[config.mk]
export PLATFORM = ihp-sg13g2
export DESIGN_NAME = dacmux_seq_flat
export DESIGN_NICKNAME = d
export VERILOG_FILES = /design/src/rtl/dacmux_seq_if.sv /design/src/rtl/dacmux_seq.sv /design/src/flat_wrapper.sv
export SDC_FILE = /design/constraint.sdc
export NUM_CORES = 1
export LEC_CHECK = 0
export BUFFER_PORTS_ARGS = -buffer_cell sg13g2_buf_2
export CAP_MARGIN = 30
export CORE_ASPECT_RATIO = 1.2
export CORE_UTILIZATION = 60
export CTS_BUF_LIST = sg13g2_buf_8
export DETAILED_ROUTE_END_ITERATION = 6
export GPL_TIMING_DRIVEN = 0
export PLACE_DENSITY = 0.86
export SYNTH_ARGS = -nofsm -noshare
export SYNTH_HDL_FRONTEND = slang
export SYNTH_SLANG_ARGS = --single-unit
[constraint.sdc]
create_clock -name clk -period 4.5 [get_ports clk]
set_input_delay 0.45 -clock clk [delete_from_list [all_inputs] [get_ports clk]]
set_output_delay 0.45 -clock clk [all_outputs]
set_load 0.03 [all_outputs]
[src/rtl/dacmux_seq_if.sv]
// Register-side and analog-side signals of the shared DAC/comparator sequencer.
interface dacmux_seq_if #(
    parameter int NCH = 10
);
    logic [NCH-1:0]   dac_en;
    logic [NCH-1:0]   sar_en;
    logic [NCH-1:0]   wr_vs;
    logic [7:0]       wdat;
    logic             comp_i;
    logic [7:0]       dac_v;
    logic [NCH-1:0]   dac_sel;
    logic             dac_act;
    logic [8*NCH-1:0] vs;
    logic [NCH-1:0]   comp;
    logic             busy;
    logic             scan_done;

    modport master (
        output dac_en, sar_en, wr_vs, wdat, comp_i,
        input  dac_v, dac_sel, dac_act, vs, comp, busy, scan_done
    );

    modport slave (
        input  dac_en, sar_en, wr_vs, wdat, comp_i,
        output dac_v, dac_sel, dac_act, vs, comp, busy, scan_done
    );
endinterface

[src/rtl/dacmux_seq.sv]
// Round-robin time-multiplexer of the shared 8-bit DAC and comparator.
//
//  state    | meaning
//  ---------+-----------------------------------------------------------
//  S_IDLE   | no channel enabled, DAC/mux off
//  S_SEL    | pick next enabled channel, load select and first DAC code
//  S_SETTLE | wait TSET cycles for DAC/comparator to settle
//  S_SAMPLE | capture synchronized comparator; plain: done, SAR: next bit
module dacmux_seq #(
    parameter int         NCH    = 10,
    parameter int         TSET   = 7,
    parameter logic [7:0] RST_VS = 8'h00
) (
    input  logic         clk,
    input  logic         rrstz,
    dacmux_seq_if.slave  bus
);
    localparam int CW = (NCH > 1) ? $clog2(NCH) : 1;
    localparam int TW = $clog2(TSET);

    typedef enum logic [1:0] {S_IDLE, S_SEL, S_SETTLE, S_SAMPLE} state_t;

    state_t         state_q, state_d;
    logic [CW-1:0]  cur_q, cur_d;
    logic           first_q, first_d;
    logic           sar_q, sar_d;
    logic [2:0]     k_q, k_d;
    logic [TW-1:0]  cnt_q, cnt_d;
    logic [7:0]     dac_v_q, dac_v_d;
    logic [NCH-1:0] dac_sel_q, dac_sel_d;
    logic           dac_act_q, dac_act_d;
    logic [NCH-1:0] comp_q, comp_d;
    logic [7:0]     vs_q [NCH];
    logic [1:0]     sync_q;

    logic           comp_s;
    logic [7:0]     acc;
    logic           wb_en;
    logic           abort;
    int             base;
    logic           hi_f, lo_f;
    logic [CW-1:0]  hi_ch, lo_ch, pick;

    assign comp_s = sync_q[1];

    // Two-FF synchronizer for the asynchronous comparator.
    always_ff @(posedge clk or negedge rrstz) begin
        if (!rrstz) sync_q <= 2'b00;
        else        sync_q <= {sync_q[0], bus.comp_i};
    end

    // Next-channel search: lowest enabled channel at/above base, else lowest below it (wrap).
    always_comb begin
        base  = first_q ? 0 : int'(cur_q) + 1;
        hi_f  = 1'b0;
        lo_f  = 1'b0;
        hi_ch = '0;
        lo_ch = '0;
        for (int i = NCH - 1; i >= 0; i--) begin
            if (bus.dac_en[i]) begin
                if (i >= base) begin
                    hi_f  = 1'b1;
                    hi_ch = CW'(i);
                end else begin
                    lo_f  = 1'b1;
                    lo_ch = CW'(i);
                end
            end
        end
        pick = hi_f ? hi_ch : lo_ch;
    end

    // A wrap (pick at or below the previous channel) or an empty pick ends the scan.
    assign bus.scan_done = (state_q == S_SEL) && !hi_f;

    // Next-state and datapath decode.
    always_comb begin
        state_d   = state_q;
        cur_d     = cur_q;
        first_d   = first_q;
        sar_d     = sar_q;
        k_d       = k_q;
        cnt_d     = cnt_q;
        dac_v_d   = dac_v_q;
        dac_sel_d = dac_sel_q;
        dac_act_d = dac_act_q;
        comp_d    = comp_q;
        wb_en     = 1'b0;
        acc       = dac_v_q;
        acc[k_q]  = comp_s;
        // Channel disabled, or its value register rewritten under a SAR conversion.
        abort     = !bus.dac_en[cur_q] || (sar_q && bus.wr_vs[cur_q]);

        case (state_q)
            S_IDLE: begin
                first_d = 1'b1;
                if (|bus.dac_en) state_d = S_SEL;
            end
            S_SEL: begin
                if (hi_f || lo_f) begin
                    cur_d     = pick;
                    first_d   = 1'b0;
                    dac_sel_d = {{(NCH-1){1'b0}}, 1'b1} << pick;
                    dac_act_d = 1'b1;
                    sar_d     = bus.sar_en[pick];
                    k_d       = 3'd7;
                    cnt_d     = TW'(TSET - 1);
                    dac_v_d   = bus.sar_en[pick] ? 8'h80 : vs_q[pick];
                    state_d   = S_SETTLE;
                end else begin
                    dac_sel_d = '0;
                    dac_act_d = 1'b0;
                    state_d   = S_IDLE;
                end
            end
            S_SETTLE: begin
                if (abort) begin
                    state_d = S_SEL;
                end else if (!sar_q && bus.wr_vs[cur_q]) begin
                    dac_v_d = bus.wdat;
                    cnt_d   = TW'(TSET - 1);
                end else if (cnt_q == '0) begin
                    state_d = S_SAMPLE;
                end else begin
                    cnt_d = cnt_q - 1'b1;
                end
            end
            S_SAMPLE: begin
                if (abort) begin
                    state_d = S_SEL;
                end else begin
                    comp_d[cur_q] = comp_s;
                    if (!sar_q) begin
                        state_d = S_SEL;
                    end else if (k_q != 3'd0) begin
                        dac_v_d = acc | (8'h01 << (k_q - 3'd1));
                        k_d     = k_q - 3'd1;
                        cnt_d   = TW'(TSET - 1);
                        state_d = S_SETTLE;
                    end else begin
                        dac_v_d = acc;
                        wb_en   = 1'b1;
                        state_d = S_SEL;
                    end
                end
            end
            default: state_d = S_IDLE;
        endcase
    end

    // Sequencer state and DAC/mux drive registers.
    always_ff @(posedge clk or negedge rrstz) begin
        if (!rrstz) begin
            state_q   <= S_IDLE;
            cur_q     <= '0;
            first_q   <= 1'b1;
            sar_q     <= 1'b0;
            k_q       <= 3'd7;
            cnt_q     <= '0;
            dac_v_q   <= 8'h00;
            dac_sel_q <= '0;
            dac_act_q <= 1'b0;
            comp_q    <= '0;
        end else begin
            state_q   <= state_d;
            cur_q     <= cur_d;
            first_q   <= first_d;
            sar_q     <= sar_d;
            k_q       <= k_d;
            cnt_q     <= cnt_d;
            dac_v_q   <= dac_v_d;
            dac_sel_q <= dac_sel_d;
            dac_act_q <= dac_act_d;
            comp_q    <= comp_d;
        end
    end

    // Channel value registers: bus writes take priority over SAR write-back.
    always_ff @(posedge clk or negedge rrstz) begin
        if (!rrstz) begin
            for (int i = 0; i < NCH; i++) vs_q[i] <= RST_VS;
        end else begin
            for (int i = 0; i < NCH; i++) begin
                if (bus.wr_vs[i])                       vs_q[i] <= bus.wdat;
                else if (wb_en && (cur_q == CW'(i)))   vs_q[i] <= acc;
            end
        end
    end

    // Flatten value registers for readback.
    always_comb begin
        for (int i = 0; i < NCH; i++) bus.vs[8*i +: 8] = vs_q[i];
    end

    assign bus.dac_v   = dac_v_q;
    assign bus.dac_sel = dac_sel_q;
    assign bus.dac_act = dac_act_q;
    assign bus.comp    = comp_q;
    assign bus.busy    = (state_q != S_IDLE);
endmodule

[src/flat_wrapper.sv]
// flat-port wrapper written by rule: the top's interface ports become plain ports
module dacmux_seq_flat 
#(
    parameter int         NCH    = 10,
    parameter int         TSET   = 7,
    parameter logic [7:0] RST_VS = 8'h00
)
  (clk, rrstz, bus_dac_en, bus_sar_en, bus_wr_vs, bus_wdat, bus_comp_i, bus_dac_v, bus_dac_sel, bus_dac_act, bus_vs, bus_comp, bus_busy, bus_scan_done);
  dacmux_seq_if #(.NCH(NCH)) bus_i ();
  input  logic clk;
  input  logic rrstz;
  input wire logic [$bits(bus_i.dac_en)-1:0] bus_dac_en;
  input wire logic [$bits(bus_i.sar_en)-1:0] bus_sar_en;
  input wire logic [$bits(bus_i.wr_vs)-1:0] bus_wr_vs;
  input wire logic [$bits(bus_i.wdat)-1:0] bus_wdat;
  input wire logic [$bits(bus_i.comp_i)-1:0] bus_comp_i;
  output wire logic [$bits(bus_i.dac_v)-1:0] bus_dac_v;
  output wire logic [$bits(bus_i.dac_sel)-1:0] bus_dac_sel;
  output wire logic [$bits(bus_i.dac_act)-1:0] bus_dac_act;
  output wire logic [$bits(bus_i.vs)-1:0] bus_vs;
  output wire logic [$bits(bus_i.comp)-1:0] bus_comp;
  output wire logic [$bits(bus_i.busy)-1:0] bus_busy;
  output wire logic [$bits(bus_i.scan_done)-1:0] bus_scan_done;
  assign bus_i.dac_en = bus_dac_en;
  assign bus_i.sar_en = bus_sar_en;
  assign bus_i.wr_vs = bus_wr_vs;
  assign bus_i.wdat = bus_wdat;
  assign bus_i.comp_i = bus_comp_i;
  assign bus_dac_v = bus_i.dac_v;
  assign bus_dac_sel = bus_i.dac_sel;
  assign bus_dac_act = bus_i.dac_act;
  assign bus_vs = bus_i.vs;
  assign bus_comp = bus_i.comp;
  assign bus_busy = bus_i.busy;
  assign bus_scan_done = bus_i.scan_done;
  dacmux_seq #(.NCH(NCH), .TSET(TSET), .RST_VS(RST_VS)) u_core (.clk(clk), .rrstz(rrstz), .bus(bus_i));
endmodule
==> out/metrics.yaml, run 1 <==
timing:
  worst_slew_pin_slew_ns: 0.387
  slew_violations: 0
  layout_min_cycle_time_ns: 2.87
  finalSetupViolCount: 0
  fin_crit_sh: 0.637
  setup_tns_ns: 0
  fin_worst_skew_ns: 0.0108
  fmaxAchievable_ghz: 0.349
  rsz0062_at_grt: "false"
  maxSlewHeadroom: 0.846
  hold_viol_final: 0
  drv_fanout: 1
clock_tree:
  cts_tree: "built"
  numCtsBuffers: 49
  insertion_delay_ns: 0.31
  cts_resized: 0
  cts_post_setup_buffers_inserted: 0
  hold_buffers: 0
  cts_root_buf: "buf_8"
  htreeDepth: 5
  clock_path_buffers: 3
  clkTransAtPathRegs_ns: 0.03
  clock_sinks: 125
yosys:
  synth_seq_cells: 125
  syn_nets: 1015
  yosys_warnings: 1
  synth_comb_area_leader: "compound AO/OA/AOI/OAI gates"
  syn_inst: 974
  synthXorXnorAreaFrac: 0
  synth_cell_types: 33
  muxShareOfSynthArea: 0.0785
  netlist_area_um2: 14400
  syn_avg_cell_area_um2: 14.8
  synth_ff_type: "dfrbpq_1"
  synth_compound_area_frac: 0.224
  seq_area_frac_synth: 0.426
  synth_simple_gate_area_frac: 0.197
power:
  p_switching_uw: 1900
  powerDensity_nw_per_um2: 308
  power_frac_comb: 0.401
  sw_frac_of_total: 0.353
  p_int_uw: 3480
  ir_drop_mv: 8.07
  p_seq_frac: 0.378
  clock_power_share: 0.221
  power_leakage_uw: 0.499
floorplanning:
  die_h_um: 205
  io_pins: 152
  dieArea_um2: 36100
  start_util: 0.614
  coreArea_um2: 23400
  die_width_um: 176
  num_rows: 44
  n_tap_cell: 0
placement:
  hpwl_um: 32900
  portBuffers: 135
  gp_congestion: 0.531
critical_path:
  arrival_ns: 3.05
  path_delay_family: "buffers and inverters"
  r2r-start: "u_core.cur_q[1]"
  startpoint_type: "flop"
  rr_worst_depth: 18
  slowest_delay_ns: 0.25
  worstPathRequired_ns: 4.68
  cp.buffers_inverters: 9
  critical_path_class: "reg -> reg"
  reg2reg_setup_slack_ns: 1.63
  cp_max_fo: 8
  rr_endpoint: "u_core.bus.dac_v[2]"
  critPathCaptureType: "flop"
  crit_chain: "buf_8, buf_4, buf_1, buf_4, buf_1, nor2b_1, a221oi_1, o21ai_1, o21ai_1, a21o_1, buf_1, and2_1, buf_8, buf_2, buf_1, a22oi_1, a221oi_1, a21o_1"
  cp_common_cell: "buf_1"
  slowest_stage: "a221oi_1"
min_path:
  worstHoldStart: "u_core.sync_q[0]"
  holdPathStages: 0
  hold_class: "reg -> reg"
  hold_end: "u_core.sync_q[1]"
layout:
  syn_to_final_growth_pct: 21.3
  drive_gt1_frac: 0.192
  layout_common_cells: "208 x o21ai_1, 156 x buf_2, 150 x buf_1"
  final_common_cell: "o21ai_1"
  postLayoutCoreUtil: 0.745
  nNetsFinal: 1292
  nFillCells: 1054
  multi_input_area_um2: 7190
  num_antenna_cells: 0
  final-seq-area_um2: 6120
routing:
  dr.pass1.iters: 5
  avgRoutedWirePerCell_um: 33.8
  drc_errors: 0
  ant_nets: 0
  viasPerCell: 7.11
  routed_wl_um: 42300
  dr_total_vias: 8900
  drt_iter0_markers: 1027
global_route:
  grt_max_degree: 17
  antenna_found_initial: 0
  grt_first_pass_wirelength_um: 61900
  grt_pass1_vias: 8204
  grt_usage: 0.155
  grt-ovfl-total: 0
status:
  status: "finished with violations"
  violations: "max-fanout violations"
flow_run:
  maxCapViolCount: 0
==> cells in the mapped netlist, types with 2 or more instances <==
| library cell | n | area share |
|---|---|---|
| o21ai_1 | 208 | 0.13 |
| nor2_2 | 2 | 0.0015 |
| buf_1 | 59 | 0.030 |
| inv_1 | 26 | 0.0098 |
| buf_4 | 15 | 0.015 |
| nor4_1 | 4 | 0.0030 |
| buf_2 | 21 | 0.013 |
| and4_1 | 2 | 0.0020 |
| and2_1 | 19 | 0.012 |
| a21oi_1 | 41 | 0.026 |
| or2_1 | 7 | 0.0044 |
| nand2_1 | 133 | 0.067 |
| nor2_1 | 51 | 0.026 |
| a221oi_1 | 23 | 0.023 |
| a21oi_2 | 10 | 0.010 |
| nand4_1 | 2 | 0.0015 |
| nand2_2 | 2 | 0.0015 |
| a22oi_1 | 25 | 0.019 |
| mux2_1 | 58 | 0.073 |
| a21o_1 | 17 | 0.015 |
| buf_8 | 3 | 0.0049 |
| nand3b_1 | 5 | 0.0044 |
| dfrbpq_1 | 125 | 0.43 |
| nor3_1 | 13 | 0.0082 |
| and3_1 | 5 | 0.0044 |
| nand2b_1 | 67 | 0.042 |
| mux4_1 | 2 | 0.0053 |
| nand3_1 | 13 | 0.0082 |
| nor2b_1 | 12 | 0.0076 |
==> metal layers <==
metal | vias up | track usage | wire, um
Metal1 | 4042 | - | -
Metal2 | 4083 | 0.403 | 19200
Metal3 | 737 | 0.214 | 16700
Metal4 | 38 | 0.0255 | 6180
Metal5 | - | 0.000887 | 252
==> logic make-up (layout without fill, tap and decap cells) <==
group           after synthesis  count (layout)
simple gates                340             340
compound gates              324             324
flops                       125             125
buf+inv                     125             403
mux                          60              60
==> power groups by stage <==
| stage | clock network [uW] | registers, uW | logic [uW] |
|---|---|---|---|
| 6_report | 1190 | 2030 | 2160 |
| 3_5_place_dp | 0 | 2030 | 2090 |
| 5_1_grt | 1230 | 2050 | 2290 |
| 3_3_place_gp | 0 | 2030 | 1980 |
| 2_1_floorplan | 0 | 2210 | 1160 |
| 4_1_cts | 1180 | 2030 | 2110 |
==> metrics by stage <==
step	std cells	power (uW)	hold slack [ns]	setup WS, ns	cell area (um^2)
after floorplan	974	3370	0.184	2.45	14400
after global placement	1109	4010	0.184	1.95	15600
after detailed placement	1200	4130	0.184	1.75	16300
after CTS	1252	5320	0.190	1.73	17400
after global routing	1252	5570	0.196	1.51	17400
final	1252	5380	0.190	1.63	17400
==> cell type report <==
class	count	area share
Clock inverter	3	0.000937
Buffer	98	0.0521
Timing Repair Buffer	226	0.108
Clock buffer	49	0.0663
Sequential cell	125	0.351
Multi-Input combinational cell	724	0.413
Inverter	27	0.00854
==> worst max path at each step <==
stage,start,endpoint,cells after the start
6_report,u_core.cur_q[1],u_core.bus.dac_v[2],18
5_1_grt,u_core.cur_q[1],u_core.bus.dac_v[0],18
4_1_cts,u_core.cur_q[1],u_core.bus.dac_v[0],18
3_5_place_dp,u_core.cur_q[1],u_core.bus.dac_v[0],18
3_3_place_gp,bus_dac_en[5],u_core.bus.dac_v[0],11
2_1_floorplan,bus_dac_en[5],u_core.bus.dac_v[5],14
==> flip-flops by register name (all words and copies together) (netlist names) <==
name                cells
u_core.first_q          1
u_core.cur_q            4
u_core.sar_q            1
u_core.state_q          2
u_core.bus.vs          80
u_core.k_q              3
u_core.sync_q           2
u_core.bus.comp        10
u_core.bus.dac_act      1
u_core.bus.dac_v        8
u_core.bus.dac_sel     10
u_core.cnt_q            3
(Power assumes the default switching activity.)
==> run 2: changes to the inputs <==
--- a/config.mk
+++ b/config.mk
@@ -8,11 +8,11 @@
 export BUFFER_PORTS_ARGS = -buffer_cell sg13g2_buf_2
 export CAP_MARGIN = 30
 export CORE_ASPECT_RATIO = 1.2
-export CORE_UTILIZATION = 60
+export CORE_UTILIZATION = 58
 export CTS_BUF_LIST = sg13g2_buf_8
 export DETAILED_ROUTE_END_ITERATION = 6
 export GPL_TIMING_DRIVEN = 0
-export PLACE_DENSITY = 0.86
+export PLACE_DENSITY = 0.83
 export SYNTH_ARGS = -nofsm -noshare
 export SYNTH_HDL_FRONTEND = slang
 export SYNTH_SLANG_ARGS = --single-unit
==> constraint.sdc (replaced) <==
create_clock -name clk -period 2.7 [get_ports clk]
set_input_delay 0.27 -clock clk [delete_from_list [all_inputs] [get_ports clk]]
set_output_delay 0.27 -clock clk [all_outputs]
set_load 0.03 [all_outputs]
==> out/metrics.yaml, run 2 (same netlist as run 1, synthesis figures left out) <==
status:
  status: "finished with violations"
  violations: "max-fanout violations"
global_route:
  grt_usage: 0.151  # -0.00390
  grt-ovfl-total: 0  # unchanged
  grt_max_degree: 17  # unchanged
  grt_pass1_vias: 8224  # +0.24%
  grt_first_pass_wirelength_um: 61600  # -0.64%
  antenna_found_initial: 0  # unchanged
power:
  p_int_uw: 5810  # +67%
  p_switching_uw: 3190  # +68%
  clock_power_share: 0.221  # about the same
  sw_frac_of_total: 0.354  # +0.00155
  power_leakage_uw: 0.551  # +11%
  p_seq_frac: 0.375  # -0.003
  power_frac_comb: 0.404  # +0.003
  ir_drop_mv: 19.2  # +140%
  p_total_uw: 9000  # +67%
  powerDensity_nw_per_um2: 516  # +67%
timing:
  maxSlewHeadroom: 0.846  # about the same
  fin_worst_skew_ns: 0.0166  # +0.00583 ns
  fmaxAchievable_ghz: 0.389  # +11%
  layout_min_cycle_time_ns: 2.57  # -0.292 ns
  setup_ws_ns: 0.126  # -1.51 ns
  hold_viol_final: 0  # unchanged
  rsz0062_at_grt: "false"
  fin_crit_sh: 0.953  # +0.316
  finalSetupViolCount: 0  # unchanged
  worst_slew_pin_slew_ns: 0.386  # -0.00133 ns
  slew_violations: 0  # unchanged
  drv_fanout: 1  # unchanged
placement:
  hpwl_um: 33200  # +1.0%
  placed_area_um2: 16300  # unchanged
  gp_congestion: 0.542  # +2.1%
  portBuffers: 135  # unchanged
  dp_worst_setup_slack_ns: -0.0248  # -1.77 ns
critical_path:
  worstPathRequired_ns: 2.88  # -1.80 ns
  cp_common_cell: "a21oi_1"
  cp_max_fo: 8  # unchanged
  critPathCaptureType: "flop"
  slowest_delay_ns: 0.29  # +0.04 ns
  arrival_ns: 2.76  # -0.29 ns
  critical_path_class: "reg -> reg"
  reg2reg_setup_slack_ns: 0.13  # -1.51 ns
  slowest_stage: "a221oi_1"
  crit_chain: "buf_4, buf_4, buf_1, o21ai_1, a21oi_1, a21oi_1, a221oi_1, a21oi_1, o21ai_1, buf_2, buf_1, buf_2, a22oi_1, a221oi_1, a21o_1"
  startpoint_type: "flop"
routing:
  wl_metal2_um: 19300  # +0.69%
  topRoutingLayerUsed: "Metal5"
  avgRoutedWirePerCell_um: 33.8  # about the same
  ant_nets: 0  # unchanged
  dr.pass1.iters: 5  # unchanged
  dr_wl_metal3_um: 17500  # +4.7%
  viasPerCell: 7.14  # +0.38%
  drt_iter0_markers: 898  # -13%
  wl_metal4_um: 5360  # -13%
  routed_wl_um: 42300  # about the same
  drc_errors: 0  # unchanged
  dr_total_vias: 8941  # +0.46%
layout:
  num_antenna_cells: 0  # unchanged
  largest_reg_flops: 80  # unchanged
  postLayoutCoreUtil: 0.718  # -0.0275
  syn_to_final_growth_pct: 21.5
  drive_gt1_frac: 0.200  # +0.00783
  final_area_um2: 17500  # +0.18%
  nNetsFinal: 1293  # +0.077%
  final_common_cell: "o21ai_1"
  layout_common_cells: "208 x o21ai_1, 165 x buf_2, 142 x buf_1"
clock_tree:
  clock_sinks: 125  # unchanged
  numCtsBuffers: 49  # unchanged
  insertion_delay_ns: 0.31  # about the same
  clock_path_buffers: 3  # unchanged
  clkTransAtPathRegs_ns: 0.02  # about the same
  cts_root_buf: "buf_8"
  cts_tree: "built"
  htreeDepth: 5  # unchanged
  hold_buffers: 0  # unchanged
floorplanning:
  coreArea_um2: 24300  # +4.0%
  die_width_um: 179  # +1.4%
  io_pins: 152  # unchanged
  die_h_um: 207  # +1.4%
  n_tap_cell: 0  # unchanged
  start_util: 0.591  # -0.0237
  num_rows: 45  # +2.3%
  dieArea_um2: 37100  # +2.8%
min_path:
  hold_class: "in -> reg"
flow_run:
  maxCapViolCount: 0  # unchanged
run 2: area by class of cell:
class / count / area, um^2
multi-input cells: 724 / 7200
fillers: 1157 / 6870
flip-flops and latches: 125 / 6120
repair buffers: 227 / 1910
clock buffers: 49 / 1160
plain buffers: 98 / 907
inverters: 27 / 149
clock inverters: 3 / 16.3
run 2: worst paths after layout:
kind                                         end              from  depth (start not counted)
setup / recovery             u_core.bus.dac_v[1]   u_core.cur_q[2]                         15
hold / removal                  u_core.sync_q[0]        bus_comp_i                          1
setup reg to reg             u_core.bus.dac_v[1]   u_core.cur_q[2]                         15
hold reg to reg                 u_core.sync_q[1]  u_core.sync_q[0]                          0
max in group asynchronous  u_core.bus.dac_sel[9]             rrstz                          5
min in group asynchronous      u_core.bus.vs[70]             rrstz                          2
run 2: worst max-delay path, delay by kind of cell, from the launching register on:
family | cells | cell delay [ns]
flip-flops | 1 | 0.17
AO/OA/AOI/OAI | 9 | 1.41
buffers and inverters | 6 | 0.88
run 2: per-layer routing:
metal	global-route usage	vias up
Metal1	-	4043
Metal2	0.380	4162
Metal3	0.221	713
Metal5	0	-
Metal4	0.0203	23
run 2: repair_timing:
item | 4_1_cts | 5_1_grt
pin swaps | 1 | 4
setup buffers | 1 | 0
endpoints found under the setup margin | 18 | 64
resized for setup | 0 | 10
run 2: power groups by stage:
stage / Clock (uW) / Combinational, uW / Sequential [uW]
5_1_grt: 2060 / 3860 / 3410
2_1_floorplan: 0 / 1930 / 3690
6_report: 1990 / 3640 / 3380
4_1_cts: 1970 / 3540 / 3380
3_3_place_gp: 0 / 3310 / 3390
3_5_place_dp: 0 / 3510 / 3390
run 2: stage by stage:
step | setup TNS (ns) | instances | hold WS [ns]
2_1_floorplan | 0 | 974 | 0.184
3_3_place_gp | 0 | 1109 | 0.185
3_5_place_dp | -0.117 | 1200 | 0.185
4_1_cts | 0 | 1253 | 0.0476
5_1_grt | 0 | 1253 | 0.0364
6_report | 0 | 1253 | 0.0656
==> run 3: changes to the inputs <==
--- a/config.mk
+++ b/config.mk
@@ -7,7 +7,7 @@
 export LEC_CHECK = 0
 export BUFFER_PORTS_ARGS = -buffer_cell sg13g2_buf_2
 export CAP_MARGIN = 30
-export CORE_ASPECT_RATIO = 1.2
+export CORE_ASPECT_RATIO = 0.5
 export CORE_UTILIZATION = 58
 export CTS_BUF_LIST = sg13g2_buf_8
 export DETAILED_ROUTE_END_ITERATION = 6
==> out/metrics.yaml, run 3 (same netlist as run 1, synthesis figures left out) <==
placement:
  gp_congestion: 0.558  # +2.9%
  hpwl_um: 32700  # -1.8%
  dp_worst_setup_slack_ns: -0.0933  # -0.0685 ns
  portBuffers: 135  # unchanged
clock_tree:
  htreeDepth: 5  # unchanged
  hold_buffers: 0  # unchanged
  clkTransAtPathRegs_ns: 0.02  # about the same
  numCtsBuffers: 49  # unchanged
  insertion_delay_ns: 0.30  # about the same
  cts_root_buf: "buf_8"
  clock_path_buffers: 3  # unchanged
  clock_sinks: 125  # unchanged
  cts_tree: "built"
layout:
  layout_common_cells: "208 x o21ai_1, 167 x buf_2, 141 x buf_1"
  largest_reg_flops: 80  # unchanged
  drive_gt1_frac: 0.201  # +0.00128
  syn_to_final_growth_pct: 21.6
  nNetsFinal: 1295  # +0.15%
  postLayoutCoreUtil: 0.717  # about the same
  num_antenna_cells: 0  # unchanged
  final_common_cell: "o21ai_1"
critical_path:
  rr_endpoint: "u_core.bus.dac_v[6]"
  reg2reg_setup_slack_ns: 0.11  # -0.02 ns
  arrival_ns: 2.76  # about the same
  slowest_delay_ns: 0.26  # -0.03 ns
  slowest_stage: "a221oi_1"
  rr_worst_depth: 14  # -1
  cp.depth: 14  # -1
  path_delay_family: "compound AO/OA/AOI/OAI gates"
  cp.buffers_inverters: 4  # -2
  startpoint_type: "flop"
  cp_common_cell: "a221oi_1"
  critPathCaptureType: "flop"
  cp_max_fo: 8  # unchanged
  worstPathRequired_ns: 2.87  # about the same
  crit_chain: "buf_8, buf_2, nor4_2, nor2_1, a221oi_1, a221oi_1, a22oi_1, buf_4, buf_2, mux2_1, a221oi_1, a22oi_1, a21oi_1, o21ai_1"
  critical_path_class: "reg -> reg"
  r2r-start: "u_core.cur_q[0]"
routing:
  ant_nets: 0  # unchanged
  routed_wl_um: 42600  # +0.58%
  wl_metal2_um: 19400  # +0.24%
  avgRoutedWirePerCell_um: 33.9  # +0.42%
  dr_total_vias: 8781  # -1.8%
  wl_metal4_um: 4590  # -14%
  drt_iter0_markers: 1142  # +27%
  dr.pass1.iters: 5  # unchanged
  dr_wl_metal3_um: 17900  # +2.3%
  viasPerCell: 7.00  # -1.9%
  drc_errors: 0  # unchanged
timing:
  finalSetupViolCount: 0  # unchanged
  fin_crit_sh: 0.959  # +0.00570
  hold_viol_final: 0  # unchanged
  fin_worst_skew_ns: 0.00667  # -0.00998 ns
  worst_slew_pin_slew_ns: 0.390  # +0.00454 ns
  drv_fanout: 1  # unchanged
  setup_ws_ns: 0.111  # -0.0154 ns
  layout_min_cycle_time_ns: 2.59  # +0.0154 ns
  maxSlewHeadroom: 0.844  # -0.00181
  fmaxAchievable_ghz: 0.386  # -0.59%
  rsz0062_at_grt: "true"
  setup_tns_ns: 0  # unchanged
  slew_violations: 0  # unchanged
  finalHoldWorstSlack_ns: 0.0668  # +0.00116 ns
status:
  status: "finished with violations"
  violations: "max-fanout violations"
min_path:
  holdPathStages: 1  # unchanged
  worstHoldStart: "bus_comp_i"
  hold_end: "u_core.sync_q[0]"
  hold_class: "in -> reg"
global_route:
  grt_pass1_vias: 8335  # +1.3%
  antenna_found_initial: 0  # unchanged
  grt-ovfl-total: 0  # unchanged
  grt_max_degree: 17  # unchanged
  grt_first_pass_wirelength_um: 62800  # +2.0%
  grt_usage: 0.146  # -0.00463
floorplanning:
  start_util: 0.590  # -0.000748
  num_rows: 29  # -36%
  dieArea_um2: 37700  # +1.7%
  coreArea_um2: 24400  # +0.13%
  io_pins: 152  # unchanged
  n_tap_cell: 0  # unchanged
  die_h_um: 146  # -29%
  die_width_um: 258  # +44%
flow_run:
  maxCapViolCount: 0  # unchanged
power:
  ir_drop_mv: 12.1  # -37%
  powerDensity_nw_per_um2: 518  # +0.37%
  p_total_uw: 9050  # +0.47%
  power_leakage_uw: 0.555  # +0.66%
run 3: changes by cell type in the layout (fill, tap and decap cells not counted), sizes merged:
cell / before / now
buf: 374 / 376
run 3: how the worst max path moves through the flow:
stage	start	end
after floorplan	bus_dac_en[5]	u_core.bus.dac_v[5]
after global placement	bus_dac_en[6]	u_core.bus.dac_v[0]
after detailed placement	u_core.cur_q[1]	u_core.bus.dac_v[0]
after CTS	u_core.cur_q[0]	u_core.bus.dac_v[6]
after global routing	u_core.cur_q[0]	u_core.bus.dac_v[6]
final	u_core.cur_q[0]	u_core.bus.dac_v[6]
run 3: final cells by class:
cell class	count	area (um^2)
plain buffers	98	909
clock buffers	49	1160
clock inverters	3	16.3
fillers	1143	6880
inverters	27	149
multi-input cells	724	7190
flip-flops and latches	125	6120
repair buffers	229	1930
run 3: routing by layer:
metal   share of wire  vias up  track usage
Metal2           0.45     4053        0.350
Metal3           0.42      642        0.226
Metal4           0.11       49       0.0173
Metal1              -     4037            -
Metal5          0.017        -      0.00490
run 3: power breakdown:
group	switching [uW]	internal, uW	total, uW
logic	2320	1350	3670
clock network	670	1330	2000
registers	234	3150	3380
run 3: timing repair:
| action | 4_1_cts | 5_1_grt |
|---|---|---|
| setup buffers | 0 | 2 |
| resized for setup | 3 | 9 |
| setup endpoints to repair | 34 | 61 |
| pin swaps | 1 | 8 |
run 3: worst register-to-register path, stage delays in order (launching register included):
cell and delay (ns):
dfrbpq_1 0.20, buf_8 0.09, buf_2 0.16, nor4_2 0.22, nor2_1 0.10, a221oi_1 0.16, a221oi_1 0.17, a22oi_1 0.19
buf_4 0.16, buf_2 0.17, mux2_1 0.23, a221oi_1 0.26, a22oi_1 0.18, a21oi_1 0.11, o21ai_1 0.07
run 3: metrics by stage:
step | instances | area [um^2]
after floorplan | 974 | 14400
after global placement | 1109 | 15600
after detailed placement | 1201 | 16300
after CTS | 1253 | 17400
after global routing | 1255 | 17500
final | 1255 | 17500
